===== src/rtl/mem_lsu_store_buffer_pkg.sv =====
// Shared definitions for the MEM-stage store buffer: access-size encodings,
// drain FSM state type, buffer entry layout and the byte-mask / replication /
// merge / load-extension helpers used by both the buffer and the load path.
// Ports: none (package).
package mem_lsu_store_buffer_pkg;

  // Access size encodings carried on req_size
  localparam logic [1:0] SZ_BYTE = 2'd0;
  localparam logic [1:0] SZ_HALF = 2'd1;
  localparam logic [1:0] SZ_WORD = 2'd2;
  localparam logic [1:0] SZ_ILL  = 2'd3;

  // Byte-lane masks (bit n enables bits 8n+7:8n, little-endian)
  localparam logic [3:0] MASK_BYTE0   = 4'b0001;
  localparam logic [3:0] MASK_HALF_LO = 4'b0011;
  localparam logic [3:0] MASK_HALF_HI = 4'b1100;
  localparam logic [3:0] MASK_FULL    = 4'b1111;

  typedef enum logic [1:0] {
    ST_IDLE = 2'd0,
    ST_RD   = 2'd1,
    ST_WR   = 2'd2
  } drain_state_t;

  typedef struct packed {
    logic [29:0] waddr;  // word address (byte address bits 31:2)
    logic [31:0] data;   // store data replicated into every lane of its size
    logic [3:0]  mask;   // lanes actually written
  } sb_entry_t;

  function automatic logic is_misaligned(input logic [1:0] size, input logic [1:0] off);
    logic mis;
    case (size)
      SZ_BYTE: mis = 1'b0;
      SZ_HALF: mis = off[0];
      SZ_WORD: mis = (off != 2'b00);
      default: mis = 1'b1;
    endcase
    return mis;
  endfunction

  function automatic logic [3:0] byte_mask(input logic [1:0] size, input logic [1:0] off);
    logic [3:0] m;
    case (size)
      SZ_BYTE: m = MASK_BYTE0 << off;
      SZ_HALF: m = off[1] ? MASK_HALF_HI : MASK_HALF_LO;
      default: m = MASK_FULL;
    endcase
    return m;
  endfunction

  // Replicating the data into every lane lets the drain merge purely by mask,
  // with no shifter on the write side.
  function automatic logic [31:0] replicate(input logic [1:0] size, input logic [31:0] wdata);
    logic [31:0] r;
    case (size)
      SZ_BYTE: r = {4{wdata[7:0]}};
      SZ_HALF: r = {2{wdata[15:0]}};
      default: r = wdata;
    endcase
    return r;
  endfunction

  function automatic logic [31:0] merge_bytes(input logic [31:0] old_w,
                                              input logic [31:0] new_w,
                                              input logic [3:0]  mask);
    logic [31:0] r;
    for (int b = 0; b < 4; b++) begin
      r[8*b +: 8] = mask[b] ? new_w[8*b +: 8] : old_w[8*b +: 8];
    end
    return r;
  endfunction

  function automatic logic [31:0] load_extend(input logic [1:0]  size,
                                              input logic        sgn,
                                              input logic [1:0]  off,
                                              input logic [31:0] word);
    logic [31:0] sh;
    logic [31:0] r;
    sh = word >> {off, 3'b000};
    case (size)
      SZ_BYTE: r = {{24{sgn & sh[7]}}, sh[7:0]};
      SZ_HALF: r = {{16{sgn & sh[15]}}, sh[15:0]};
      default: r = word;
    endcase
    return r;
  endfunction

endpackage


===== src/rtl/mem_lsu_store_buffer_fifo.sv =====
// sb_fifo: circular store-buffer storage with per-slot word-address compare.
// Latency: push/pop take effect at the next rising edge; head/compare are combinational.
// Backpressure: none internally; the owner must not push when full or pop when empty.
// Ports: clk, rst (sync, active-low); i_push/i_push_entry, i_pop; i_cmp_waddr;
//        o_head, o_count, o_empty, o_match (per slot), o_fwd_hit/o_fwd_data
//        (youngest matching entry is a full-word store, and its data).
module sb_fifo
  import mem_lsu_store_buffer_pkg::*;
#(
  parameter int unsigned DEPTH = 4
) (
  input  logic                     clk,
  input  logic                     rst,
  input  logic                     i_push,
  input  sb_entry_t                i_push_entry,
  input  logic                     i_pop,
  input  logic [29:0]              i_cmp_waddr,
  output sb_entry_t                o_head,
  output logic [$clog2(DEPTH):0]   o_count,
  output logic                     o_empty,
  output logic [DEPTH-1:0]         o_match,
  output logic                     o_fwd_hit,
  output logic [31:0]              o_fwd_data
);
  localparam int unsigned PW = $clog2(DEPTH);

  sb_entry_t        r_mem [DEPTH];
  logic [DEPTH-1:0] r_vld;
  logic [PW-1:0]    r_head;
  logic [PW-1:0]    r_tail;
  logic [PW:0]      r_count;
  logic [DEPTH-1:0] w_vld_nxt;
  logic [DEPTH-1:0] w_match;

  // Pop clears the head slot before push sets the tail; they never coincide
  // because a full buffer is never pushed.
  always_comb begin
    w_vld_nxt = r_vld;
    if (i_pop)  w_vld_nxt[r_head] = 1'b0;
    if (i_push) w_vld_nxt[r_tail] = 1'b1;
  end

  always_ff @(posedge clk) begin
    if (!rst) begin
      r_head  <= '0;
      r_tail  <= '0;
      r_count <= '0;
      r_vld   <= '0;
    end else begin
      r_vld <= w_vld_nxt;
      if (i_push) r_tail <= r_tail + 1'b1;
      if (i_pop)  r_head <= r_head + 1'b1;
      case ({i_push, i_pop})
        2'b10:   r_count <= r_count + 1'b1;
        2'b01:   r_count <= r_count - 1'b1;
        default: r_count <= r_count;
      endcase
    end
  end

  // Payload needs no reset: r_vld qualifies every slot.
  always_ff @(posedge clk) begin
    if (i_push) r_mem[r_tail] <= i_push_entry;
  end

  always_comb begin
    for (int i = 0; i < DEPTH; i++) begin
      w_match[i] = r_vld[i] && (r_mem[i].waddr == i_cmp_waddr);
    end
  end

  // Walk slots oldest-to-youngest from head so the last hit is the youngest.
  always_comb begin
    logic [PW-1:0] idx;
    idx        = '0;
    o_fwd_hit  = 1'b0;
    o_fwd_data = '0;
    for (int i = 0; i < DEPTH; i++) begin
      idx = r_head + PW'(i);
      if (w_match[idx]) begin
        o_fwd_hit  = (r_mem[idx].mask == MASK_FULL);
        o_fwd_data = r_mem[idx].data;
      end
    end
  end

  assign o_head  = r_mem[r_head];
  assign o_count = r_count;
  assign o_empty = (r_count == '0);
  assign o_match = w_match;

endmodule


===== src/rtl/mem_lsu_store_buffer.sv =====
// MEM-stage load/store unit with a posted store buffer draining to a single-port data memory.
// Latency: stores retire into the buffer in the accept cycle; load data is registered one cycle after accept.
// Backpressure: req_ready drops when the buffer is full (store) or a load hits a buffered word.
// Ports: clk, rst (sync, active-low); req_valid/req_we/req_size/req_signed/req_addr/req_wdata -> req_ready;
//        rdata/rdata_valid, misalign (pulse), sb_empty; dm_w/dm_addr/dm_wdata -> memory, dm_rdata <- memory.
// Build option: define STORE_FWD_EN to serve loads from the youngest matching full-word entry.
module mem_lsu_store_buffer
  import mem_lsu_store_buffer_pkg::*;
#(
  parameter int unsigned SB_DEPTH = 4
) (
  input  logic        clk,
  input  logic        rst,
  input  logic        req_valid,
  input  logic        req_we,
  input  logic [1:0]  req_size,
  input  logic        req_signed,
  input  logic [31:0] req_addr,
  input  logic [31:0] req_wdata,
  output logic        req_ready,
  output logic [31:0] rdata,
  output logic        rdata_valid,
  output logic        misalign,
  output logic        sb_empty,
  output logic        dm_w,
  output logic [31:0] dm_addr,
  output logic [31:0] dm_wdata,
  input  logic [31:0] dm_rdata
);
  localparam int unsigned CW = $clog2(SB_DEPTH) + 1;

`ifdef STORE_FWD_EN
  localparam bit FWD_ON = 1'b1;
`else
  localparam bit FWD_ON = 1'b0;
`endif

  drain_state_t     r_state;
  drain_state_t     w_state_nxt;
  logic [31:0]      r_wdata;
  logic [31:0]      r_rdata;
  logic             r_rdata_valid;
  logic             r_misalign;

  logic [1:0]       w_off;
  logic             w_mis;
  logic             w_is_ld;
  logic             w_is_st;
  logic             w_hit;
  logic             w_fwd;
  logic             w_ld_stall;
  logic             w_acc;
  logic             w_push;
  logic             w_ld_acc;
  logic             w_ld_own;
  logic             w_mis_acc;
  logic             w_full;
  logic             w_pop;
  logic             w_cap_full;
  logic             w_cap_rd;
  logic             w_dm_w;
  logic [31:0]      w_ld_word;

  sb_entry_t        w_push_entry;
  sb_entry_t        w_head;
  logic [CW-1:0]    w_count;
  logic             w_empty;
  logic [SB_DEPTH-1:0] w_match;
  logic             w_fwd_hit;
  logic [31:0]      w_fwd_data;

  // ---------------------------------------------------------------- request decode
  assign w_off   = req_addr[1:0];
  assign w_mis   = is_misaligned(req_size, w_off);
  assign w_is_ld = req_valid & ~req_we & ~w_mis;
  assign w_is_st = req_valid &  req_we & ~w_mis;
  assign w_hit   = |w_match;
  assign w_full  = (w_count == CW'(SB_DEPTH));

  // Forwarding only when the youngest matching entry covers the whole word;
  // anything narrower would need a merge with memory, so it stalls instead.
  assign w_fwd      = FWD_ON & w_is_ld & w_fwd_hit;
  assign w_ld_stall = w_is_ld & w_hit & ~w_fwd;

  always_comb begin
    req_ready = 1'b1;
    if (!rst) begin
      req_ready = 1'b0;
    end else if (req_valid && w_mis) begin
      req_ready = 1'b1;
    end else if (req_valid && req_we) begin
      req_ready = ~w_full;
    end else begin
      req_ready = ~w_ld_stall;
    end
  end

  assign w_acc     = req_valid & req_ready;
  assign w_push    = w_acc & w_is_st;
  assign w_ld_acc  = w_acc & w_is_ld;
  // A forwarded load never touches memory, so it leaves the port to the drain.
  assign w_ld_own  = w_ld_acc & ~w_fwd;
  assign w_mis_acc = w_acc & w_mis;

  assign w_push_entry = '{waddr: req_addr[31:2],
                          data:  replicate(req_size, req_wdata),
                          mask:  byte_mask(req_size, w_off)};

  sb_fifo #(
    .DEPTH (SB_DEPTH)
  ) u_fifo (
    .clk          (clk),
    .rst          (rst),
    .i_push       (w_push),
    .i_push_entry (w_push_entry),
    .i_pop        (w_pop),
    .i_cmp_waddr  (req_addr[31:2]),
    .o_head       (w_head),
    .o_count      (w_count),
    .o_empty      (w_empty),
    .o_match      (w_match),
    .o_fwd_hit    (w_fwd_hit),
    .o_fwd_data   (w_fwd_data)
  );

  // ---------------------------------------------------------------- drain FSM
  always_ff @(posedge clk) begin
    if (!rst) r_state <= ST_IDLE;
    else      r_state <= w_state_nxt;
  end

  always_comb begin
    w_state_nxt = r_state;
    w_pop       = 1'b0;
    w_cap_full  = 1'b0;
    w_cap_rd    = 1'b0;
    w_dm_w      = 1'b0;
    if (!w_ld_own) begin
      case (r_state)
        ST_IDLE: begin
          if (!w_empty) begin
            if (w_head.mask == MASK_FULL) begin
              w_state_nxt = ST_WR;
              w_cap_full  = 1'b1;
            end else begin
              w_state_nxt = ST_RD;
            end
          end
        end
        ST_RD: begin
          w_state_nxt = ST_WR;
          w_cap_rd    = 1'b1;
        end
        ST_WR: begin
          w_state_nxt = ST_IDLE;
          w_dm_w      = 1'b1;
          w_pop       = 1'b1;
        end
        default: w_state_nxt = ST_IDLE;
      endcase
    end
  end

  // ---------------------------------------------------------------- registered outputs
  assign w_ld_word = w_fwd ? w_fwd_data : dm_rdata;

  always_ff @(posedge clk) begin
    if (!rst) begin
      r_wdata       <= '0;
      r_rdata       <= '0;
      r_rdata_valid <= 1'b0;
      r_misalign    <= 1'b0;
    end else begin
      r_rdata_valid <= w_ld_acc;
      r_misalign    <= w_mis_acc;
      if (w_ld_acc) r_rdata <= load_extend(req_size, req_signed, w_off, w_ld_word);
      if (w_cap_full)    r_wdata <= w_head.data;
      else if (w_cap_rd) r_wdata <= merge_bytes(dm_rdata, w_head.data, w_head.mask);
    end
  end

  // ---------------------------------------------------------------- memory port
  assign dm_w        = w_dm_w & rst;
  assign dm_addr     = w_ld_own ? req_addr : {w_head.waddr, 2'b00};
  assign dm_wdata    = r_wdata;
  assign rdata       = r_rdata;
  assign rdata_valid = r_rdata_valid;
  assign misalign    = r_misalign;
  assign sb_empty    = w_empty & (r_state == ST_IDLE);

endmodule


===== config.mk =====
export PLATFORM = ihp-sg13g2
export DESIGN_NAME = mem_lsu_store_buffer
export DESIGN_NICKNAME = d
export VERILOG_FILES = /design/src/rtl/mem_lsu_store_buffer_pkg.sv /design/src/rtl/mem_lsu_store_buffer_fifo.sv /design/src/rtl/mem_lsu_store_buffer.sv
export SDC_FILE = /design/constraint.sdc
export NUM_CORES = 1
export LEC_CHECK = 0
export ABC_AREA = 0
export BUFFER_PORTS_ARGS = -buffer_cell sg13g2_buf_1
export CAP_MARGIN = 25
export CORE_ASPECT_RATIO = 0.9
export CORE_MARGIN = 25
export CORE_UTILIZATION = 55
export CTS_CLUSTER_SIZE = 4
export DETAILED_ROUTE_END_ITERATION = 10
export GPL_ROUTABILITY_DRIVEN = 0
export HOLD_SLACK_MARGIN = 0.02
export PLACE_DENSITY = 0.79
export SLEW_MARGIN = 25
export SYNTH_ARGS = -nofsm -noshare
export SYNTH_HDL_FRONTEND = slang
export SYNTH_HIERARCHICAL = 1
export SYNTH_SLANG_ARGS = --single-unit

===== constraint.sdc =====
create_clock -name clk -period 2.31 [get_ports clk]
set_input_delay 0.5775 -clock clk [delete_from_list [all_inputs] [get_ports clk]]
set_output_delay 0.5775 -clock clk [all_outputs]
set_load 0.02 [all_outputs]

==> qor.yml, run 1 <==
status:
  status: "finished, violations left"
  violations: "fanout limit, setup timing"
timing:
  layout_setup_ws_ns: -0.5499
  setup_viol: 36
  grt_setup_unrepaired: "true"
  hold_violations: 0
  fin_crit_ns: 2.860
  fin_crit_sh_pct: 123.8
  slew_headroom_pct: 82.68
  timing.fmax_ghz: 0.3497
  drv_fanout: 1
  drv_slew: 0
  worst_pin_slew_ns: 0.4342
  skew_ns: 0.01239
grt:
  first_global_vias: 14520
  grt_usage_pct: 11.21
  antenna_found_initial: 0
  overflow: 0
  grt_pass1_wl_um: 113400
  grt_max_degree: 17
floorplanning:
  start_util_pct: 56.06
  taps: 0
  die_h_um: 284.6
  io_pins: 204
  rows: 61
  core-area_mm2: 0.05999
  die-width_um: 310.6
  die_area_mm2: 0.08840
power_and_ir_drop:
  power_leakage_nw: 1405
  power_mw: 20.96
  p_per_area_mw_per_mm2: 477.7
  irDropWorstVdd_mv: 7.475
worst_setup_path:
  crit_chain: "buf_2 > xnor2_1 > nand4_1 > nor4_2 > nand4_1 > inv_2 > nor4_2 > nor2b_2 > and2_2 > buf_8 > buf_8 > mux2_2 > buf_8"
  path_delay_family: "simple AND/OR/NAND/NOR gates"
  cp_max_fo: 6
  crit_buf_inv: 5
  critical_path_arrival_ns: 2.28
  crit_type: "in -> out"
  cpPeakStageDelay_ns: 0.37
  cp.required_ns: 1.73
  slowest_stage: "nand4_1"
  r2r-start: "u_fifo/r_mem[1][62]$_DFFE_PP_"
  path_common_cell: "buf_8"
  cp-startpoint: "req_addr[31]"
  cp-start-kind: "input pin"
  end_kind: "output port"
synthesis:
  synth_area_per_cell_um2: 22.12
  synthCells: 1520
  yosysWarnings: 4
  netlist_area_mm2: 0.03363
drt:
  wl_metal2_um: 37140
  wl_um: 76880
  dr.pass1.iters: 5
  top_layer_used: "Metal5"
  avgViaCountPerCell: 6.035
  route.metal4.wl_um: 2773
  routed-wl-metal3_um: 36770
  vias: 13590
  wl_per_cell_um: 34.14
  drt_iter0_markers: 894
  drc_errors: 0
  antenna_left: 0
final_layout:
  drive_above_1_share_pct: 14.30
  final_util_pct: 73.16
  final_nets: 2346
  syn2layout_area_growth_pct: 30.51
  num-fill-cells: 2375
  seq_area_mm2: 0.01690
  multiInputGateArea_mm2: 0.01455
  layout.cells.non_filler: 2252
  antenna_cells: 0
clock_network:
  clkTransAtPathRegs_ns: 0.02
  cts.sinks: 345
  cts_buffers: 104
  cts_buffer_depth: 3
  clk_latency_ns: 0.41
  hold_buffers: 0
  cts-root-buf: "buf_8"
  cts-htree-levels: 4
  cts_tree: "built"
worst_hold_path:
  min_from: "rdata[7]$_SDFFE_PN0P_"
  hp-class: "reg -> reg"
placed_design:
  dp_hpwl_um: 59380
  dp.cells: 2131
  numPortBuffers: 203
run:
  drv_cap: 0
[state kept, by name, summed over array words and instances, names as in the netlist, named ones only]
signal and flops:
r_state 2, u_fifo/r_tail 2, u_fifo/r_mem 264, dm_wdata 32
u_fifo/r_vld 4, u_fifo/r_head 2, misalign 1, rdata_valid 1
u_fifo/o_count 3, rdata 32
[placed cells by master (no fill, tap or decap), drive strengths merged]
cell type	count
or2	3
a21o	1
nor2	65
mux2	320
a21oi	67
nor4	18
nor3	36
a221oi	4
nand4	42
nand3b	2
nand2	22
tiehi	345
inv	23
xnor2	78
nand2b	6
a22oi	23
and2	50
mux4	66
dfrbpq	345
or3	1
xor2	48
nand3	35
nor2b	42
o21ai	38
buf	572
[final cells by class]
type | instances | area share [%]
clock inverter | 2 | 0.02894
sequential | 345 | 38.51
timing repair buffer | 459 | 10.63
clock buffer | 113 | 11.63
tie | 345 | 5.706
inverter | 21 | 0.3432
multi-input combinational | 967 | 33.15
[repair_timing]
item                                    4_1_cts  5_1_grt
cloned                                        0        0
pin swaps                                     6       14
endpoints found under the setup margin       56       89
resized for setup                            96       31
setup buffers                                 6        1
[stage by stage]
stage | setup WS, ns | setup TNS [ns] | area [µm²] | hold WS, ns
2_1_floorplan | -0.09562 | -2.787 | 36350 | 0.2809
3_3_place_gp | -0.5508 | -40.13 | 37870 | 0.2879
3_5_place_dp | -0.6372 | -49.26 | 37870 | 0.3020
4_1_cts | -0.5429 | -17.69 | 43720 | 0.3083
5_1_grt | -0.6895 | -25.47 | 43880 | 0.3171
6_report | -0.5499 | -18.01 | 43880 | 0.3054
[power by group]
| group | total, mW | internal (mW) | switching, mW |
|---|---|---|---|
| Clock | 9.55 | 7.04 | 2.52 |
| Sequential | 9.01 | 8.77 | 0.235 |
| Combinational | 2.40 | 1.27 | 1.13 |
| Total | 21.0 | 17.1 | 3.89 |
[routing by layer]
layer | up-vias | global-route usage (%)
Metal4 | 8 | 0.2651
Metal3 | 415 | 19.41
Metal1 | 6824 | -
Metal2 | 6343 | 25.69
Metal5 | - | 0.07675
[path summary, 6_finish.rpt]
| kind | endpoint | slack (ns) | depth (start not counted) |
|---|---|---|---|
| worst max-delay path | dm_addr[18] | -0.55 | 13 |
| worst max register to register | u_fifo/o_count[2]$_SDFFE_PN0P_ | 0.05 | 17 |
| worst min register to register | rdata[7]$_SDFFE_PN0P_ | 0.31 | 2 |
| worst min-delay path | rdata[7]$_SDFFE_PN0P_ | 0.31 | 2 |
[worst register-to-register path: cells and delay by family (launching register included)]
kind	cells	stage delay, ns
simple gates	10	1.27
buf+inv	4	0.34
xor+xnor	2	0.23
flops	1	0.21
compound gates	1	0.08
No activity file was read; power rests on OpenSTA's default activity.
==> run 2: changes to the inputs <==
--- a/config.mk
+++ b/config.mk
@@ -9,7 +9,6 @@
 export BUFFER_PORTS_ARGS = -buffer_cell sg13g2_buf_1
 export CAP_MARGIN = 25
 export CORE_ASPECT_RATIO = 0.9
-export CORE_MARGIN = 25
 export CORE_UTILIZATION = 55
 export CTS_CLUSTER_SIZE = 4
 export DETAILED_ROUTE_END_ITERATION = 10
==> run 2 against run 1 <==
  * The flow still finishes with violations (fanout limit, setup timing)
  * Flip-flop and latch count is the same
  * Non-clock buffer count grew 1
  * Largest cell class unchanged
  * First-iteration DRC count shrank 8.2%
  * Clock power is essentially flat
  * Utilization shrank 0.27 points
  * Sequential power is essentially flat
  * Sequential share of layout area grew 0.15 points
  * Final area shrank 0.37%
  * Die area shrank 9.8%
  * Global-route usage grew 1.2 points
  * Clock-buffer cell count is the same
==> qor.yml, run 2 (same netlist as run 1, synthesis figures left out) <==
power_and_ir_drop:
  power_leakage_nw: 1415
  irDropWorstVdd_mv: 9.351
  p_per_area_mw_per_mm2: 480.1
  power_mw: 20.99
drt:
  antenna_left: 0
  vias: 13750
  wl_per_cell_um: 34.14
  drt_iter0_markers: 821
  dr.pass1.iters: 4
  wl_um: 76910
  avgViaCountPerCell: 6.101
  drc_errors: 0
floorplanning:
  die-width_um: 295.6
  taps: 0
  die_area_mm2: 0.07970
  die_h_um: 269.6
  rows: 61
  io_pins: 204
  core-area_mm2: 0.05999
  start_util_pct: 56.06
worst_setup_path:
  cp-startpoint: "req_addr[10]"
  crit_type: "in -> out"
  end_kind: "output port"
  cp_max_fo: 7
  cp.required_ns: 1.73
  cp-start-kind: "input pin"
  critical_path_arrival_ns: 2.29
  r2r-start: "u_fifo/r_mem[0][63]$_DFFE_PP_"
final_layout:
  syn2layout_area_growth_pct: 30.03
  largest_reg_flops: 264
  layout_commonest_cell: "tiehi"
  top_register: "u_fifo/r_mem"
  antenna_cells: 0
  num-fill-cells: 2351
  final_nets: 2347
  drive_above_1_share_pct: 14.07
  finalInstanceArea_mm2: 0.04372
  final_cell_mix: "tiehi, dfrbpq_1, buf_1"
status:
  status: "finished, violations left"
  violations: "fanout limit, setup timing"
clock_network:
  cts_buffer_depth: 3
  cts_tree: "built"
  clk_latency_ns: 0.41
  cts-htree-levels: 4
  clkTransAtPathRegs_ns: 0.02
  cts.sinks: 345
  cts-root-buf: "buf_8"
  cts_buffers: 104
grt:
  grt_max_degree: 17
  overflow: 0
  antenna_found_initial: 0
  grt_usage_pct: 12.45
  first_global_vias: 14590
  grt_pass1_wl_um: 113800
timing:
  fin_crit_ns: 2.867
  worst_pin_slew_ns: 0.4377
  fin_crit_sh_pct: 124.1
  drv_slew: 0
  setup_viol: 38
  hold_violations: 0
  timing.fmax_ghz: 0.3487
  grt_setup_unrepaired: "true"
  skew_ns: 0.01363
  drv_fanout: 1
  layout_setup_ws_ns: -0.5574
  slew_headroom_pct: 82.54
placed_design:
  numPortBuffers: 203
  dp_hpwl_um: 58250
  postPlaceCellArea_mm2: 0.03779
run:
  drv_cap: 0
worst_hold_path:
  hp-class: "reg -> reg"
  min_from: "dm_wdata[1]$_SDFFE_PN0P_"
-- run 2: cell count changes in the layout (fill, tap and decap cells not counted), moves of 2 or more --
cell and change:
buf_8 -19, buf_2 +8, buf_4 +5, buf_1 +4, buf_16 +3, dfrbpq_1 -2, dfrbpq_2 +2, nor3_1 +2
nor3_2 -2
-- run 2: layer usage --
layer,up-vias,GRT usage (%),wire length [µm]
Metal1,6838,-,-
Metal2,6529,28.97,37670
Metal3,374,20.97,36200
Metal4,4,0.5344,2812
Metal5,-,0.1366,233
-- run 2: metrics by stage --
stage | utilization, % | setup TNS, ns | hold slack (ns) | cells | setup WS (ns)
after CTS | 72.47 | -16.87 | 0.3089 | 2250 | -0.5292
after detailed placement | 63.00 | -45.15 | 0.3029 | 2130 | -0.6224
after global routing | 72.89 | -24.11 | 0.3220 | 2253 | -0.6834
after global placement | 63.00 | -40.15 | 0.2938 | 2130 | -0.5666
final | 72.89 | -17.80 | 0.3090 | 2253 | -0.5574
after floorplan | - | -2.787 | 0.2809 | 1863 | -0.09562
-- run 2: repair_timing --
item,in CTS,in global routing
pin swaps,14,6
resized for setup,85,29
setup endpoints to repair,51,81
setup buffers,7,4
hold buffers,0,0
-- run 2: area by class of cell --
type | instances | area, µm² | area share, %
multi-input combinational | 967 | 14520 | 33.21
inverter | 21 | 150.6 | 0.3444
tie | 345 | 2504 | 5.727
timing repair buffer | 460 | 4525 | 10.35
clock buffer | 113 | 5104 | 11.67
sequential | 345 | 16900 | 38.66
clock inverter | 2 | 12.70 | 0.02905
-- run 2: path summary, 6_finish.rpt --
| kind | cells after the start | end | slack, ns |
|---|---|---|---|
| setup reg to reg | 18 | u_fifo/o_count[0]$_SDFFE_PN0P_ | -0.02 |
| setup / recovery | 14 | dm_addr[27] | -0.56 |
| hold reg to reg | 2 | dm_wdata[1]$_SDFFE_PN0P_ | 0.31 |
| hold / removal | 2 | dm_wdata[1]$_SDFFE_PN0P_ | 0.31 |
-- run 2: worst max-delay path, cell delays in order --
cell and delay (ns):
buf_2 0.08, buf_8 0.08, xnor2_1 0.13, nand4_1 0.31, nor4_2 0.16, nand4_1 0.17, inv_2 0.07, nor4_2 0.06
nor2b_2 0.10, and2_2 0.11, buf_16 0.09, buf_4 0.10, mux2_2 0.16, buf_8 0.09
-- run 2: where the power goes --
group,internal (mW),switching [mW],total (mW)
Clock,7.04,2.54,9.58
Combinational,1.25,1.14,2.39
Sequential,8.78,0.244,9.02
==> run 3: changes to the inputs <==
--- a/config.mk
+++ b/config.mk
@@ -8,14 +8,12 @@
 export ABC_AREA = 0
 export BUFFER_PORTS_ARGS = -buffer_cell sg13g2_buf_1
 export CAP_MARGIN = 25
-export CORE_ASPECT_RATIO = 0.9
 export CORE_UTILIZATION = 55
 export CTS_CLUSTER_SIZE = 4
 export DETAILED_ROUTE_END_ITERATION = 10
 export GPL_ROUTABILITY_DRIVEN = 0
 export HOLD_SLACK_MARGIN = 0.02
 export PLACE_DENSITY = 0.79
-export SLEW_MARGIN = 25
 export SYNTH_ARGS = -nofsm -noshare
 export SYNTH_HDL_FRONTEND = slang
 export SYNTH_HIERARCHICAL = 1
==> run 3 against run 2 <==
  * Maximum frequency grew 2.4%
  * Final area grew 0.74%
  * Global-route usage shrank 0.13 points
  * Register-to-register slack gained 0.06 ns
  * Sequential share of layout area shrank 0.28 points
  * First-iteration DRC count grew 3.4%
  * Utilization shrank 0.22 points
  * Via count grew 0.38%
  * Critical path type unchanged
  * The run still ends with fanout limit, setup timing unresolved
  * Wire length shrank 1.1%
  * Critical endpoint is now dm_addr[2]
  * Highest routed layer unchanged
  * Critical path depth shrank 1
  * Total power is essentially flat
==> qor.yml, run 3 (same netlist as run 1, synthesis figures left out) <==
worst_setup_path:
  end_kind: "output port"
  path_common_cell: "buf_8"
  critical_path_arrival_ns: 2.22
  slowest_stage: "nor4_2"
  cpPeakStageDelay_ns: 0.24
  crit_chain: "buf_1 > xnor2_1 > nand4_1 > nor4_2 > nand4_1 > inv_2 > nor4_2 > nor2b_2 > and2_2 > buf_8 > buf_8 > mux2_2 > buf_8"
  crit_type: "in -> out"
  cp.required_ns: 1.73
  cp-start-kind: "input pin"
  cp_max_fo: 6
final_layout:
  syn2layout_area_growth_pct: 30.99
  largest_reg_flops: 264
  antenna_cells: 0
  drive_above_1_share_pct: 14.76
  num-fill-cells: 2357
  final_nets: 2344
  layout_commonest_cell: "tiehi"
  final_cell_mix: "tiehi, dfrbpq_1, buf_1"
  final_util_pct: 72.66
  top_register: "u_fifo/r_mem"
drt:
  wl_per_cell_um: 33.80
  route.metal4.wl_um: 2880
  routed-wl-metal3_um: 36120
  wl_metal2_um: 36990
  antenna_left: 0
  drt_iter0_markers: 849
  vias: 13800
  wl_um: 76050
  avgViaCountPerCell: 6.132
  drc_errors: 0
  dr.pass1.iters: 5
timing:
  hold_violations: 0
  drv_fanout: 1
  worst_pin_slew_ns: 0.4464
  timing.fmax_ghz: 0.3573
  layout_setup_ws_ns: -0.4891
  setup_viol: 42
  drv_slew: 0
  slew_headroom_pct: 82.20
  fin_crit_sh_pct: 121.2
  whs_ns: 0.3102
  tns_ns: -15.95
  skew_ns: 0.01303
  fin_crit_ns: 2.799
  grt_setup_unrepaired: "true"
power_and_ir_drop:
  power_leakage_nw: 1450
  p_per_area_mw_per_mm2: 476.9
  irDropWorstVdd_mv: 12.08
clock_network:
  clkTransAtPathRegs_ns: 0.02
  cts_tree: "built"
  clk_latency_ns: 0.41
  cts.sinks: 345
  cts-htree-levels: 4
  cts-root-buf: "buf_8"
  cts_buffers: 104
  hold_buffers: 0
  cts_buffer_depth: 3
status:
  status: "finished, violations left"
  violations: "fanout limit, setup timing"
floorplanning:
  taps: 0
  die-width_um: 282.3
  die_h_um: 282.3
  rows: 65
  start_util_pct: 55.47
  die_area_mm2: 0.07967
  core-area_mm2: 0.06062
  io_pins: 204
run:
  drv_cap: 0
grt:
  grt_usage_pct: 12.32
  grt_max_degree: 17
  antenna_found_initial: 0
  grt_pass1_wl_um: 113100
  first_global_vias: 14590
  overflow: 0
placed_design:
  dp_hpwl_um: 56740
  numPortBuffers: 203
worst_hold_path:
  hp-class: "reg -> reg"
==> run 3: timing repair <==
item / CTS / global route
resized for setup: 110 / 54
setup endpoints to repair: 55 / 103
pin swaps: 20 / 28
setup buffers: 11 / 5
==> run 3: worst paths after layout <==
check                           startpoint                         to  slack [ns]  cells after the start
max                           req_addr[18]                 dm_addr[2]       -0.49                     13
max reg2reg  u_fifo/r_mem[0][49]$_DFFE_PP_  dm_wdata[25]$_SDFFE_PN0P_        0.04                     17
min reg2reg       dm_wdata[1]$_SDFFE_PN0P_   dm_wdata[1]$_SDFFE_PN0P_        0.31                      2
min               dm_wdata[1]$_SDFFE_PN0P_   dm_wdata[1]$_SDFFE_PN0P_        0.31                      2
==> run 3: power breakdown <==
part / internal [mW] / switching, mW / total, mW
Clock: 7.04 / 2.54 / 9.58
Sequential: 8.78 / 0.239 / 9.02
Combinational: 1.28 / 1.14 / 2.41
Total: 17.1 / 3.91 / 21.0
==> run 3: routing by layer <==
| metal | vias up | part of all wire, % | GRT usage [%] |
|---|---|---|---|
| Metal5 | - | 0.072 | 0 |
| Metal4 | 14 | 3.8 | 0.5617 |
| Metal3 | 441 | 47 | 21.05 |
| Metal2 | 6507 | 49 | 28.39 |
| Metal1 | 6835 | - | - |
==> run 3: area by class of cell <==
| type | count | area, µm² | share of cell area [%] |
|---|---|---|---|
| timing repair buffer | 457 | 4795 | 10.89 |
| clock buffer | 113 | 5104 | 11.59 |
| multi-input combinational | 967 | 14580 | 33.09 |
| clock inverter | 2 | 12.70 | 0.02883 |
| inverter | 21 | 148.8 | 0.3378 |
| sequential | 345 | 16910 | 38.38 |
| tie | 345 | 2504 | 5.684 |
==> run 3: critical path, delay by kind of cell <==
family	cells	cell delay, ns
xor gates and xnor gates	1	0.16
and+or+nand+nor	6	0.87
buffers and inverters	5	0.47
muxes	1	0.15
==> run 3: through the flow <==
step	total power, mW	std cells	worst slack, ns	cell area [µm²]
finish	21.01	2250	-0.4891	44050
global route	21.49	2250	-0.5619	44050
CTS	20.93	2250	-0.4655	43780
detailed placement	11.10	2126	-0.5901	37770
global placement	11.05	2123	-0.5556	37750
floorplan	10.46	1863	-0.09562	36350
